File: config.mk
export PLATFORM = asap7
export DESIGN_NAME = mips32_prog_loader
export DESIGN_NICKNAME = d
export VERILOG_FILES = /design/src/rtl/mips32_prog_loader.sv
export SDC_FILE = /design/constraint.sdc
export NUM_CORES = 1
export LEC_CHECK = 0
export BUFFER_PORTS_ARGS = -buffer_cell BUFx4_ASAP7_75t_R
export CAP_MARGIN = 10
export CELL_PAD_IN_SITES_DETAIL_PLACEMENT = 1
export CELL_PAD_IN_SITES_GLOBAL_PLACEMENT = 2
export CORE_UTILIZATION = 41
export CORNER = BC
export CTS_CLUSTER_DIAMETER = 40
export DETAILED_ROUTE_END_ITERATION = 10
export GPL_TIMING_DRIVEN = 0
export PLACE_DENSITY_LB_ADDON = 0.15
export SYNTH_ARGS = -nofsm -noshare
export SYNTH_HDL_FRONTEND = slang
export SYNTH_SLANG_ARGS = --single-unit
File: constraint.sdc
# times in ps, capacitances in fF
create_clock -name clk_1 -period 430 [get_ports clk_1]
set_input_delay 21.5 -clock clk_1 [delete_from_list [all_inputs] [get_ports clk_1]]
set_output_delay 21.5 -clock clk_1 [all_outputs]
set_load 3 [all_outputs]
File: src/rtl/mips32_prog_loader.sv
// Program loader for the MIPS32 core: accepts a valid/ready word stream,
// writes it to contiguous instruction memory addresses starting at 0, and
// releases the core once the final word has committed. It also reports the
// number of words written and their additive checksum.
module mips32_prog_loader #(
  parameter int DEPTH  = 1024,
  parameter int ADDR_W = $clog2(DEPTH)
) (
  input  logic              clk_1,
  input  logic              rst,
  input  logic              start,
  input  logic              abort,
  input  logic              in_valid,
  input  logic [31:0]       in_data,
  input  logic              in_last,
  output logic              in_ready,
  output logic              imem_we,
  output logic [ADDR_W-1:0] imem_addr,
  output logic [31:0]       imem_wdata,
  output logic              core_run,
  output logic              busy,
  output logic              err,
  output logic [ADDR_W:0]   word_count,
  output logic [31:0]       checksum
);

  typedef enum logic [2:0] {
    S_IDLE  = 3'd0,
    S_LOAD  = 3'd1,
    S_FLUSH = 3'd2,
    S_RUN   = 3'd3,
    S_ERR   = 3'd4
  } state_t;

  state_t              state_q, state_d;
  logic [ADDR_W-1:0]   ptr_q, ptr_d;
  logic [ADDR_W:0]     wc_q, wc_d;
  logic [31:0]         cs_q, cs_d;
  logic                err_q, err_d;
  logic                run_q, run_d;
  logic                we_q, we_d;
  logic [ADDR_W-1:0]   addr_q, addr_d;
  logic [31:0]         wdata_q, wdata_d;
  logic                accept;

  // A beat is taken whenever the stream is valid while loading.
  assign accept = in_valid && (state_q == S_LOAD);

  // Next-state and datapath updates; abort overrides everything, including
  // a beat arriving in the same cycle.
  always_comb begin
    state_d = state_q;
    ptr_d   = ptr_q;
    wc_d    = wc_q;
    cs_d    = cs_q;
    err_d   = err_q;
    run_d   = run_q;
    we_d    = 1'b0;
    addr_d  = addr_q;
    wdata_d = wdata_q;

    if (abort) begin
      state_d = S_IDLE;
      err_d   = 1'b0;
      run_d   = 1'b0;
    end else begin
      case (state_q)
        S_IDLE: begin
          if (start) begin
            state_d = S_LOAD;
            ptr_d   = '0;
            wc_d    = '0;
            cs_d    = '0;
            err_d   = 1'b0;
          end
        end
        S_LOAD: begin
          if (accept) begin
            we_d    = 1'b1;
            addr_d  = ptr_q;
            wdata_d = in_data;
            ptr_d   = ptr_q + ADDR_W'(1);
            wc_d    = wc_q + (ADDR_W + 1)'(1);
            cs_d    = cs_q + in_data;
            if (in_last) begin
              state_d = S_FLUSH;
            end else if (ptr_q == ADDR_W'(DEPTH - 1)) begin
              // Memory is full and the program has not ended.
              state_d = S_ERR;
              err_d   = 1'b1;
            end
          end
        end
        S_FLUSH: begin
          // One cycle for the last write to commit before the core fetches.
          state_d = S_RUN;
          run_d   = 1'b1;
        end
        S_RUN: begin
          run_d = 1'b1;
        end
        S_ERR: begin
          run_d = 1'b0;
        end
        default: begin
          state_d = S_IDLE;
          run_d   = 1'b0;
        end
      endcase
    end
  end

  // State and output registers; reset clears everything immediately.
  always_ff @(posedge clk_1 or posedge rst) begin
    if (rst) begin
      state_q <= S_IDLE;
      ptr_q   <= '0;
      wc_q    <= '0;
      cs_q    <= '0;
      err_q   <= 1'b0;
      run_q   <= 1'b0;
      we_q    <= 1'b0;
      addr_q  <= '0;
      wdata_q <= '0;
    end else begin
      state_q <= state_d;
      ptr_q   <= ptr_d;
      wc_q    <= wc_d;
      cs_q    <= cs_d;
      err_q   <= err_d;
      run_q   <= run_d;
      we_q    <= we_d;
      addr_q  <= addr_d;
      wdata_q <= wdata_d;
    end
  end

  assign in_ready   = (state_q == S_LOAD);
  assign busy       = (state_q == S_LOAD) || (state_q == S_FLUSH);
  assign imem_we    = we_q;
  assign imem_addr  = addr_q;
  assign imem_wdata = wdata_q;
  assign core_run   = run_q;
  assign err        = err_q;
  assign word_count = wc_q;
  assign checksum   = cs_q;

endmodule

==> impl_metrics.json, run 1 <==
{
  "clockBufferDepth": 2,
  "grt_setup_unrepaired": "no",
  "clk_latency_ps": 54,
  "fp-row-count": 58,
  "finalWeightedCongestion": 0.588,
  "slew_violations": 0,
  "r2r_cells": 12,
  "crit_start": "checksum[0]",
  "synth_seq_cells": 101,
  "numCtsBuffers": 9,
  "setup_ws_ps": 113,
  "multi_input_area_um2": 58.1,
  "wl_m3_mm": 1.32,
  "finalHoldViolCount": 1,
  "clockRootBuffer": "BUFx4",
  "route.m4.wl_um": 182,
  "synthCells": 790,
  "post_drt_wl_per_cell_um": 2.31,
  "p_leak_nw": 73.2,
  "fp.coreArea_um2": 249,
  "seqCellArea_um2": 38.3,
  "cts_tree": "built",
  "status": "complete, but fails checks",
  "io_pins": 128,
  "cts_resized": 0,
  "whs_ps": -1.18,
  "die_h_um": 17.9,
  "worstReg2RegEnd": "checksum[16]",
  "grt_pass1_vias": 7715,
  "finClkSkew_ps": 5.71,
  "vias_per_cell": 7.15,
  "cts_htree_levels": 3,
  "wl_mm": 2.67,
  "dp_slack_ps": 116,
  "antennaDiodeCount": 0,
  "grt_max_degree": 38,
  "final_antenna_net_count": 0,
  "grt_pass1_wl_mm": 4.09,
  "ys_types": 39,
  "syn2layout_area_growth_pct": 22.7,
  "critical_path.max_fanout": 4,
  "cap_violations": 0,
  "dp_cells": 1129,
  "fin_util": 0.514,
  "fp.dieArea_um2": 322,
  "crit_required_ps": 469,
  "synthArstFlopShare": 1.00,
  "synth_warnings": 1,
  "vias": 8261,
  "critPathCapture": "checksum[16]",
  "cts.clk_slew.worst_paths_ps": 26,
  "grt.total_usage": 0.100,
  "yosysSeqAreaShare": 0.368,
  "drtIter0Drc": 146,
  "timing.fmax_ghz": 3.16,
  "syn_area_um2": 104,
  "fillCellCount": 1813,
  "r2r_slack_ps": 113,
  "overflow": 0,
  "setup_tns_ps": 0,
  "start_util": 0.419,
  "layout_min_cycle_time_ps": 317,
  "dp_hpwl_mm": 2.02,
  "ys.flop_type": "DFFASRHQNx1",
  "arrival_ps": 356,
  "worst_pin_slew_ps": 130,
  "crit_type": "reg -> reg",
  "portBuffers": 121,
  "die_x_um": 17.9,
  "clock-sinks": 101,
  "rr_startpoint": "checksum[0]",
  "drive_gt1_frac": 0.421,
  "layoutNonFillerInstCount": 1156,
  "final_nets": 1074,
  "crit_path_end_kind": "flop",
  "vdd_drop_max_mv": 5.39,
  "drc": 0,
  "wl_m2_mm": 1.08,
  "avgSynthCellArea_um2": 0.132,
  "start_kind": "flop",
  "post-route-period-util": 0.737,
  "pwr_density_cell_nw_per_um2": 18200,
  "slew_headroom": 0.592,
  "finalSetupViolCount": 0,
  "min_path_type": "in -> async",
  "dr.pass1.iters": 4,
  "failed_checks": "hold timing"
}
logic make-up (layout without fill, tap and decap cells):
kind of cell	after synthesis	count (layout)	synth area share
compound gates	219	219	0.240
xor+xnor	58	58	0.0896
fa+ha+maj	17	17	0.0221
buf+inv	152	302	0.0734
flops	101	101	0.368
other cells	1	101	0.000420
simple gates	242	242	0.207
layer usage:
metal | vias to the layer above | track usage | part of all wire
M1 | 3045 | - | -
M3 | 378 | 0.206 | 0.50
M7 | - | 0 | 0
M5 | 0 | 0.0267 | 0.030
M4 | 94 | 0.0212 | 0.068
M6 | 0 | 0 | 0
M2 | 4744 | 0.234 | 0.40
worst min-delay path by stage:
| stage | start | endpoint | slack (ps) |
|---|---|---|---|
| finish | rst | imem_wdata[27] | -1 |
| global route | in_data[2] | imem_wdata[2] | 0.07 |
| CTS | in_data[12] | imem_wdata[12] | 0.4 |
| detailed placement | err | err | 41 |
| global placement | err | err | 41 |
| floorplan | abort | err | 30 |
final cells by class:
class | instances | share of cell area
multi-input cells | 536 | 0.455
clock inverters | 7 | 0.00913
inverters | 120 | 0.0417
well taps | 116 | 0.0265
flip-flops and latches | 101 | 0.300
clock buffers | 9 | 0.00719
tie cells | 101 | 0.0346
plain buffers | 32 | 0.0183
repair buffers | 134 | 0.108
power by group:
group          internal [mW]  switching [mW]
Sequential             0.523           0.101
Combinational          0.768           0.720
Clock                 0.0666           0.148
Total                   1.36           0.970
flip-flops by register name, indices dropped and copies added (netlist names):
name,flops
imem_wdata,32
ptr_q,10
state_q,3
word_count,11
checksum,32
imem_we,1
err,1
core_run,1
imem_addr,10
metrics by stage:
step	power, mW	instance area [um^2]
after CTS	2.34	128
after detailed placement	2.12	125
after global placement	2.12	124
final	2.33	128
after floorplan	1.74	108
after global routing	2.41	128
repair_timing:
| item | 4_1_cts | 5_1_grt |
|---|---|---|
| hold endpoints to repair | 27 | 2 |
| hold buffers | 9 | 2 |
| setup buffers | 0 | 0 |
worst max-delay path, stage by stage (launching register included):
cell	delay [ps]
DFFASRHQNx1	53
INVx1	14
AND2x2	19
FAx1	21
INVx1	11
MAJx2	24
AO211x2	20
AO32x1	26
AO221x1	30
AOI211x1	21
XNOR2x2	30
OA211x2	23
AOI21x1	9
Yosys cell counts (22+ instances only):
| cell | count | share of area |
|---|---|---|
| OA21x2 | 61 | 0.060 |
| AND2x2 | 70 | 0.059 |
| XNOR2x2 | 47 | 0.072 |
| NAND2x1 | 34 | 0.029 |
| OAI21x1 | 23 | 0.026 |
| INVx1 | 117 | 0.049 |
| OA211x2 | 22 | 0.025 |
| OR3x1 | 56 | 0.047 |
| DFFASRHQNx1 | 101 | 0.37 |
| AO21x1 | 50 | 0.042 |
| BUFx2 | 32 | 0.022 |
| AND3x1 | 41 | 0.034 |
cell usage in the layout, fill, tap and decap left out, types with 13 or more instances in the layout:
master	netlist	final
MAJx2	16	16
TIEHIx1	1	101
OA211x2	22	22
AO22x1	13	13
AO21x1	50	50
OR2x2	18	18
BUFx4	0	130
BUFx2	32	43
AND3x1	41	41
NAND2x1	34	34
AOI21x1	14	14
NOR2x1	13	13
XNOR2x2	47	47
OAI21x1	23	23
DFFASRHQNx1	101	101
OR3x1	56	56
AND2x2	70	70
OA21x2	61	61
INVx1	117	116
Note: power is estimated with default switching activity, not from simulation.
==> run 2: changes to the inputs <==
--- a/config.mk
+++ b/config.mk
@@ -9,7 +9,7 @@
 export CAP_MARGIN = 10
 export CELL_PAD_IN_SITES_DETAIL_PLACEMENT = 1
 export CELL_PAD_IN_SITES_GLOBAL_PLACEMENT = 2
-export CORE_UTILIZATION = 41
+export CORE_UTILIZATION = 34
 export CORNER = BC
 export CTS_CLUSTER_DIAMETER = 40
 export DETAILED_ROUTE_END_ITERATION = 10
==> constraint.sdc (replaced) <==
# times in ps, capacitances in fF
create_clock -name clk_1 -period 290 [get_ports clk_1]
set_input_delay 14.5 -clock clk_1 [delete_from_list [all_inputs] [get_ports clk_1]]
set_output_delay 14.5 -clock clk_1 [all_outputs]
set_load 3 [all_outputs]
==> run 2 against run 1 <==
Compared with the run above: global-route usage is 0.93 points lower; the flow finishes with violations (setup timing); highest routed layer unchanged; setup slack worse by 120 ps; largest power group unchanged; worst hold slack better by 4.3 ps; clock power is 57% higher.
==> impl_metrics.json, run 2 (synthesis gave the netlist of run 1 again) <==
{
  "final_nets": 1116,
  "final_antenna_net_count": 0,
  "dr.pass1.iters": 3,
  "p_leak_nw": 75.8,
  "clk_latency_ps": 54,
  "fp.dieArea_um2": 380,
  "cts_tree": "built",
  "finalWeightedCongestion": 0.566,
  "syn2layout_area_growth_pct": 26.8,
  "layoutNonFillerInstCount": 1210,
  "drive_gt1_frac": 0.445,
  "antennaDiodeCount": 0,
  "vdd_drop_max_mv": 3.76,
  "drc": 0,
  "clock-sinks": 101,
  "route.m4.wl_um": 161,
  "cap_violations": 0,
  "final_cell_area_um2": 132,
  "die_x_um": 19.5,
  "setup_tns_ps": -11.6,
  "clockBufferDepth": 2,
  "slew_violations": 0,
  "cts.clk_slew.worst_paths_ps": 25,
  "cts_htree_levels": 3,
  "wl_m2_mm": 1.23,
  "vias": 8259,
  "critical_path.max_fanout": 3,
  "fp-row-count": 64,
  "wl_mm": 2.83,
  "grt.total_usage": 0.0908,
  "grt_pass1_vias": 7921,
  "numCtsBuffers": 9,
  "wl_m3_mm": 1.37,
  "dp_cells": 1141,
  "final_cell_mix": "BUFx4 (130), INVx1 (115), DFFASRHQNx1 (101), TIEHIx1 (101), BUFx2 (74)",
  "finClkSkew_ps": 4.95,
  "timing.fmax_ghz": 3.38,
  "setup_ws_ps": -5.51,
  "p_total_mw": 3.53,
  "portBuffers": 121,
  "post-route-period-util": 1.02,
  "drtIter0Drc": 166,
  "fillCellCount": 2019,
  "clockRootBuffer": "BUFx4",
  "place_area_um2": 125,
  "post_drt_wl_per_cell_um": 2.34,
  "dp_hpwl_mm": 2.12,
  "vias_per_cell": 6.83,
  "layout_min_cycle_time_ps": 296,
  "finalSetupViolCount": 4,
  "grt_max_degree": 40,
  "die_h_um": 19.5,
  "overflow": 0,
  "dp_slack_ps": -22.2,
  "status": "complete, but fails checks",
  "worst_pin_slew_ps": 113,
  "grt_pass1_wl_mm": 4.34,
  "slew_headroom": 0.647,
  "arrival_ps": 346,
  "crit_path_end_kind": "flop",
  "grt_setup_unrepaired": "yes",
  "fp.coreArea_um2": 301,
  "start_kind": "flop",
  "layout_commonest_cell": "BUFx4",
  "pwr_density_cell_nw_per_um2": 26800,
  "io_pins": 128,
  "crit_required_ps": 341,
  "failed_checks": "setup timing",
  "finalHoldViolCount": 0,
  "crit_type": "reg -> reg",
  "min_path_type": "in -> async",
  "start_util": 0.345
}
run 2: changes by cell type in the layout (fill, tap and decap cells not counted), moves of 2 or more:
| cell | change |
|---|---|
| BUFx2 | +31 |
| BUFx3 | +11 |
| CKINVDCx5p33 | +2 |
| INVx5 | -3 |
run 2: report_power, final:
part / internal, mW / switching (mW)
Combinational: 1.18 / 1.09
Clock: 0.120 / 0.218
Sequential: 0.776 / 0.146
Total: 2.08 / 1.45
run 2: final cells by class:
type,count,area [um^2],area share
Timing Repair Buffer,176,17.0,0.129
Tap cell,128,3.73,0.0283
Multi-Input combinational cell,536,58.2,0.441
Clock buffer,10,1.15,0.00873
Inverter,120,5.34,0.0404
Clock inverter,6,1.50,0.0114
Tie cell,101,4.42,0.0335
Buffer,32,2.33,0.0177
Sequential cell,101,38.3,0.290
run 2: timing repair:
| item | CTS | global route |
|---|---|---|
| hold buffers | 41 | 1 |
| resized for setup | 1 | 0 |
| endpoints found under the setup margin | 9 | 8 |
| gates cloned | 0 | 0 |
| pin swaps | 7 | 8 |
| hold endpoints to repair | 71 | 1 |
| setup buffers | 9 | 2 |
run 2: final timing paths:
kind                              startpoint             end  slack, ps  depth (start not counted)
worst max register to register   checksum[0]    checksum[24]         -6                         13
worst min-delay path                     rst  imem_wdata[27]          3                          4
max in group asynchronous                rst   imem_wdata[8]        188                          6
min in group clk_1                in_data[1]   imem_wdata[1]          5                          4
worst max-delay path             checksum[0]    checksum[24]         -6                         13
worst min register to register  checksum[29]    checksum[29]         44                          1
run 2: stage by stage:
stage                util  hold WS (ps)
global placement    0.414          40.9
finish              0.438          3.12
global route        0.438          1.85
floorplan               -          22.6
CTS                 0.437         0.502
detailed placement  0.416          41.5
run 2: worst max-delay path, stage by stage (launching register included):
cell and delay, ps:
DFFASRHQNx1 49, INVx2 9, AND2x4 15, FAx1 19
INVx1 11, MAJx2 23, AO211x2 20, AO32x1 25
AO221x2 29, AOI211x1 16, BUFx3 17, OAI21x1 10
OA211x2 28, OR3x1 19
run 2: metal layers:
metal | vias up | part of all wire | GRT usage
M1 | 3128 | - | -
M2 | 4713 | 0.43 | 0.216
M3 | 337 | 0.48 | 0.185
M4 | 81 | 0.057 | 0.0211
M5 | 0 | 0.025 | 0.0197
M6 | 0 | 0 | 0
M7 | - | 0 | 0
==> run 3: changes to the inputs <==
--- a/config.mk
+++ b/config.mk
@@ -9,8 +9,9 @@
 export CAP_MARGIN = 10
 export CELL_PAD_IN_SITES_DETAIL_PLACEMENT = 1
 export CELL_PAD_IN_SITES_GLOBAL_PLACEMENT = 2
-export CORE_UTILIZATION = 34
+export CORE_UTILIZATION = 35
 export CORNER = BC
+export CTS_BUF_LIST = BUFx2_ASAP7_75t_R
 export CTS_CLUSTER_DIAMETER = 40
 export DETAILED_ROUTE_END_ITERATION = 10
 export GPL_TIMING_DRIVEN = 0
==> run 3 against run 2 <==
Compared with the run above: the run still ends with setup timing unresolved; clock power down 18%; final cell count up 2.1%; wire length up 0.25%; global-route usage up 0.22 points; total power down 1.1%; flip-flop and latch count unchanged; non-clock buffer count up 27; critical endpoint is now checksum[16]; count of clock-buffer cells in the layout down 1; highest routed layer unchanged.
==> impl_metrics.json, run 3 (synthesis gave the netlist of run 1 again) <==
{
  "status": "complete, but fails checks",
  "failed_checks": "setup timing",
  "cap_violations": 0,
  "io_pins": 128,
  "worst_pin_slew_ps": 123,
  "finalWeightedCongestion": 0.563,
  "post-route-period-util": 1.02,
  "fillCellCount": 2036,
  "dp_slack_ps": -21.6,
  "syn2layout_area_growth_pct": 27.6,
  "crit_required_ps": 330,
  "pwr_density_cell_nw_per_um2": 26300,
  "p_leak_nw": 76.5,
  "drtIter0Drc": 135,
  "cts.clk_slew.worst_paths_ps": 41,
  "portBuffers": 121,
  "place_area_um2": 125,
  "die_h_um": 19.2,
  "seqCellArea_um2": 38.3,
  "crit_type": "reg -> reg",
  "drive_gt1_frac": 0.459,
  "multi_input_area_um2": 58.2,
  "overflow": 0,
  "fp.coreArea_um2": 292,
  "timing.fmax_ghz": 3.37,
  "crit_path_end_kind": "flop",
  "slew_headroom": 0.615,
  "layout_min_cycle_time_ps": 297,
  "arrival_ps": 337,
  "dr.pass1.iters": 4,
  "dp_hpwl_mm": 2.08,
  "final_cell_area_um2": 133,
  "start_kind": "flop",
  "grt_setup_unrepaired": "yes",
  "fp-row-count": 63,
  "route.m4.wl_um": 174,
  "cts_htree_levels": 3,
  "fp.dieArea_um2": 370,
  "start_util": 0.356,
  "clock-sinks": 101,
  "final_antenna_net_count": 0,
  "clockRootBuffer": "BUFx2",
  "die_x_um": 19.2,
  "wl_m2_mm": 1.23,
  "critical_path.max_fanout": 3,
  "min_path_type": "in -> reg",
  "grt.total_usage": 0.0930,
  "wl_mm": 2.84,
  "drc": 0,
  "finalHoldViolCount": 0,
  "setup_tns_ps": -13.4,
  "numCtsBuffers": 9,
  "cts_tree": "built",
  "clockBufferDepth": 2,
  "finalSetupViolCount": 2,
  "vias": 8437,
  "grt_pass1_vias": 8072,
  "setup_ws_ps": -7.10,
  "finClkSkew_ps": 6.56,
  "r2r_slack_ps": -7,
  "clk_latency_ps": 56,
  "grt_pass1_wl_mm": 4.28,
  "grt_max_degree": 39,
  "layout_commonest_cell": "BUFx4",
  "vias_per_cell": 6.83,
  "vdd_drop_max_mv": 5.69,
  "final_nets": 1143,
  "antennaDiodeCount": 0,
  "final_cell_mix": "BUFx4 (121), INVx1 (115), BUFx2 (106), DFFASRHQNx1 (101), TIEHIx1 (101)",
  "slew_violations": 0,
  "post_drt_wl_per_cell_um": 2.30,
  "p_total_mw": 3.49,
  "wl_m3_mm": 1.35
}
## run 3: path summary, 6_finish.rpt
kind                       cells past startpoint    startpoint              to
max                                           12   checksum[0]    checksum[16]
min                                            4   in_data[10]  imem_wdata[10]
max reg2reg                                   12   checksum[0]    checksum[16]
min reg2reg                                    1  checksum[29]    checksum[29]
max in group asynchronous                      7           rst   imem_wdata[2]
min in group asynchronous                      5           rst  imem_wdata[27]
## run 3: per-stage QoR
step	utilization	hold WS, ps	instances
3_5_place_dp	0.429	41.0	1139
6_report	0.455	5.46	1235
2_1_floorplan	-	22.6	890
3_3_place_gp	0.427	40.6	1137
5_1_grt	0.455	0.218	1235
4_1_cts	0.450	0.129	1216
## run 3: report_power, final
part | switching, mW | internal, mW | total, mW
clock | 0.212 | 0.0648 | 0.277
sequential | 0.144 | 0.776 | 0.920
combinational | 1.10 | 1.20 | 2.30
total | 1.45 | 2.04 | 3.49
## run 3: repair_timing
action,in CTS,in global routing
hold buffers,53,12
pin swaps,8,8
gates resized for setup,1,0
setup buffers,8,7
endpoints found under the setup margin,9,9
hold endpoints to repair,91,14
## run 3: metal layers
metal / GRT usage / share of wire / vias to the layer above
M1: - / - / 3181
M2: 0.224 / 0.43 / 4822
M3: 0.185 / 0.47 / 350
M4: 0.0231 / 0.061 / 84
M5: 0.0214 / 0.030 / 0
M6: 0 / 0 / 0
M7: 0 / 0 / -
## run 3: worst max-delay path, stage by stage, from the launching register on
cell	delay (ps)
DFFASRHQNx1	52
INVx2	8
AND2x4	15
FAx1	19
INVx1	11
MAJx2	23
AO211x2	20
AO32x1	24
AO221x2	29
AOI211x1	17
XNOR2x2	29
OA211x2	23
AOI21x1	10
## run 3: final cells by class
type / instances / share of cell area
buffer: 32 / 0.0176
clock buffer: 9 / 0.00494
clock inverter: 7 / 0.00669
inverter: 120 / 0.0402
multi-input combinational: 536 / 0.438
sequential: 101 / 0.288
tap: 126 / 0.0277
tie: 101 / 0.0333
timing repair buffer: 203 / 0.143
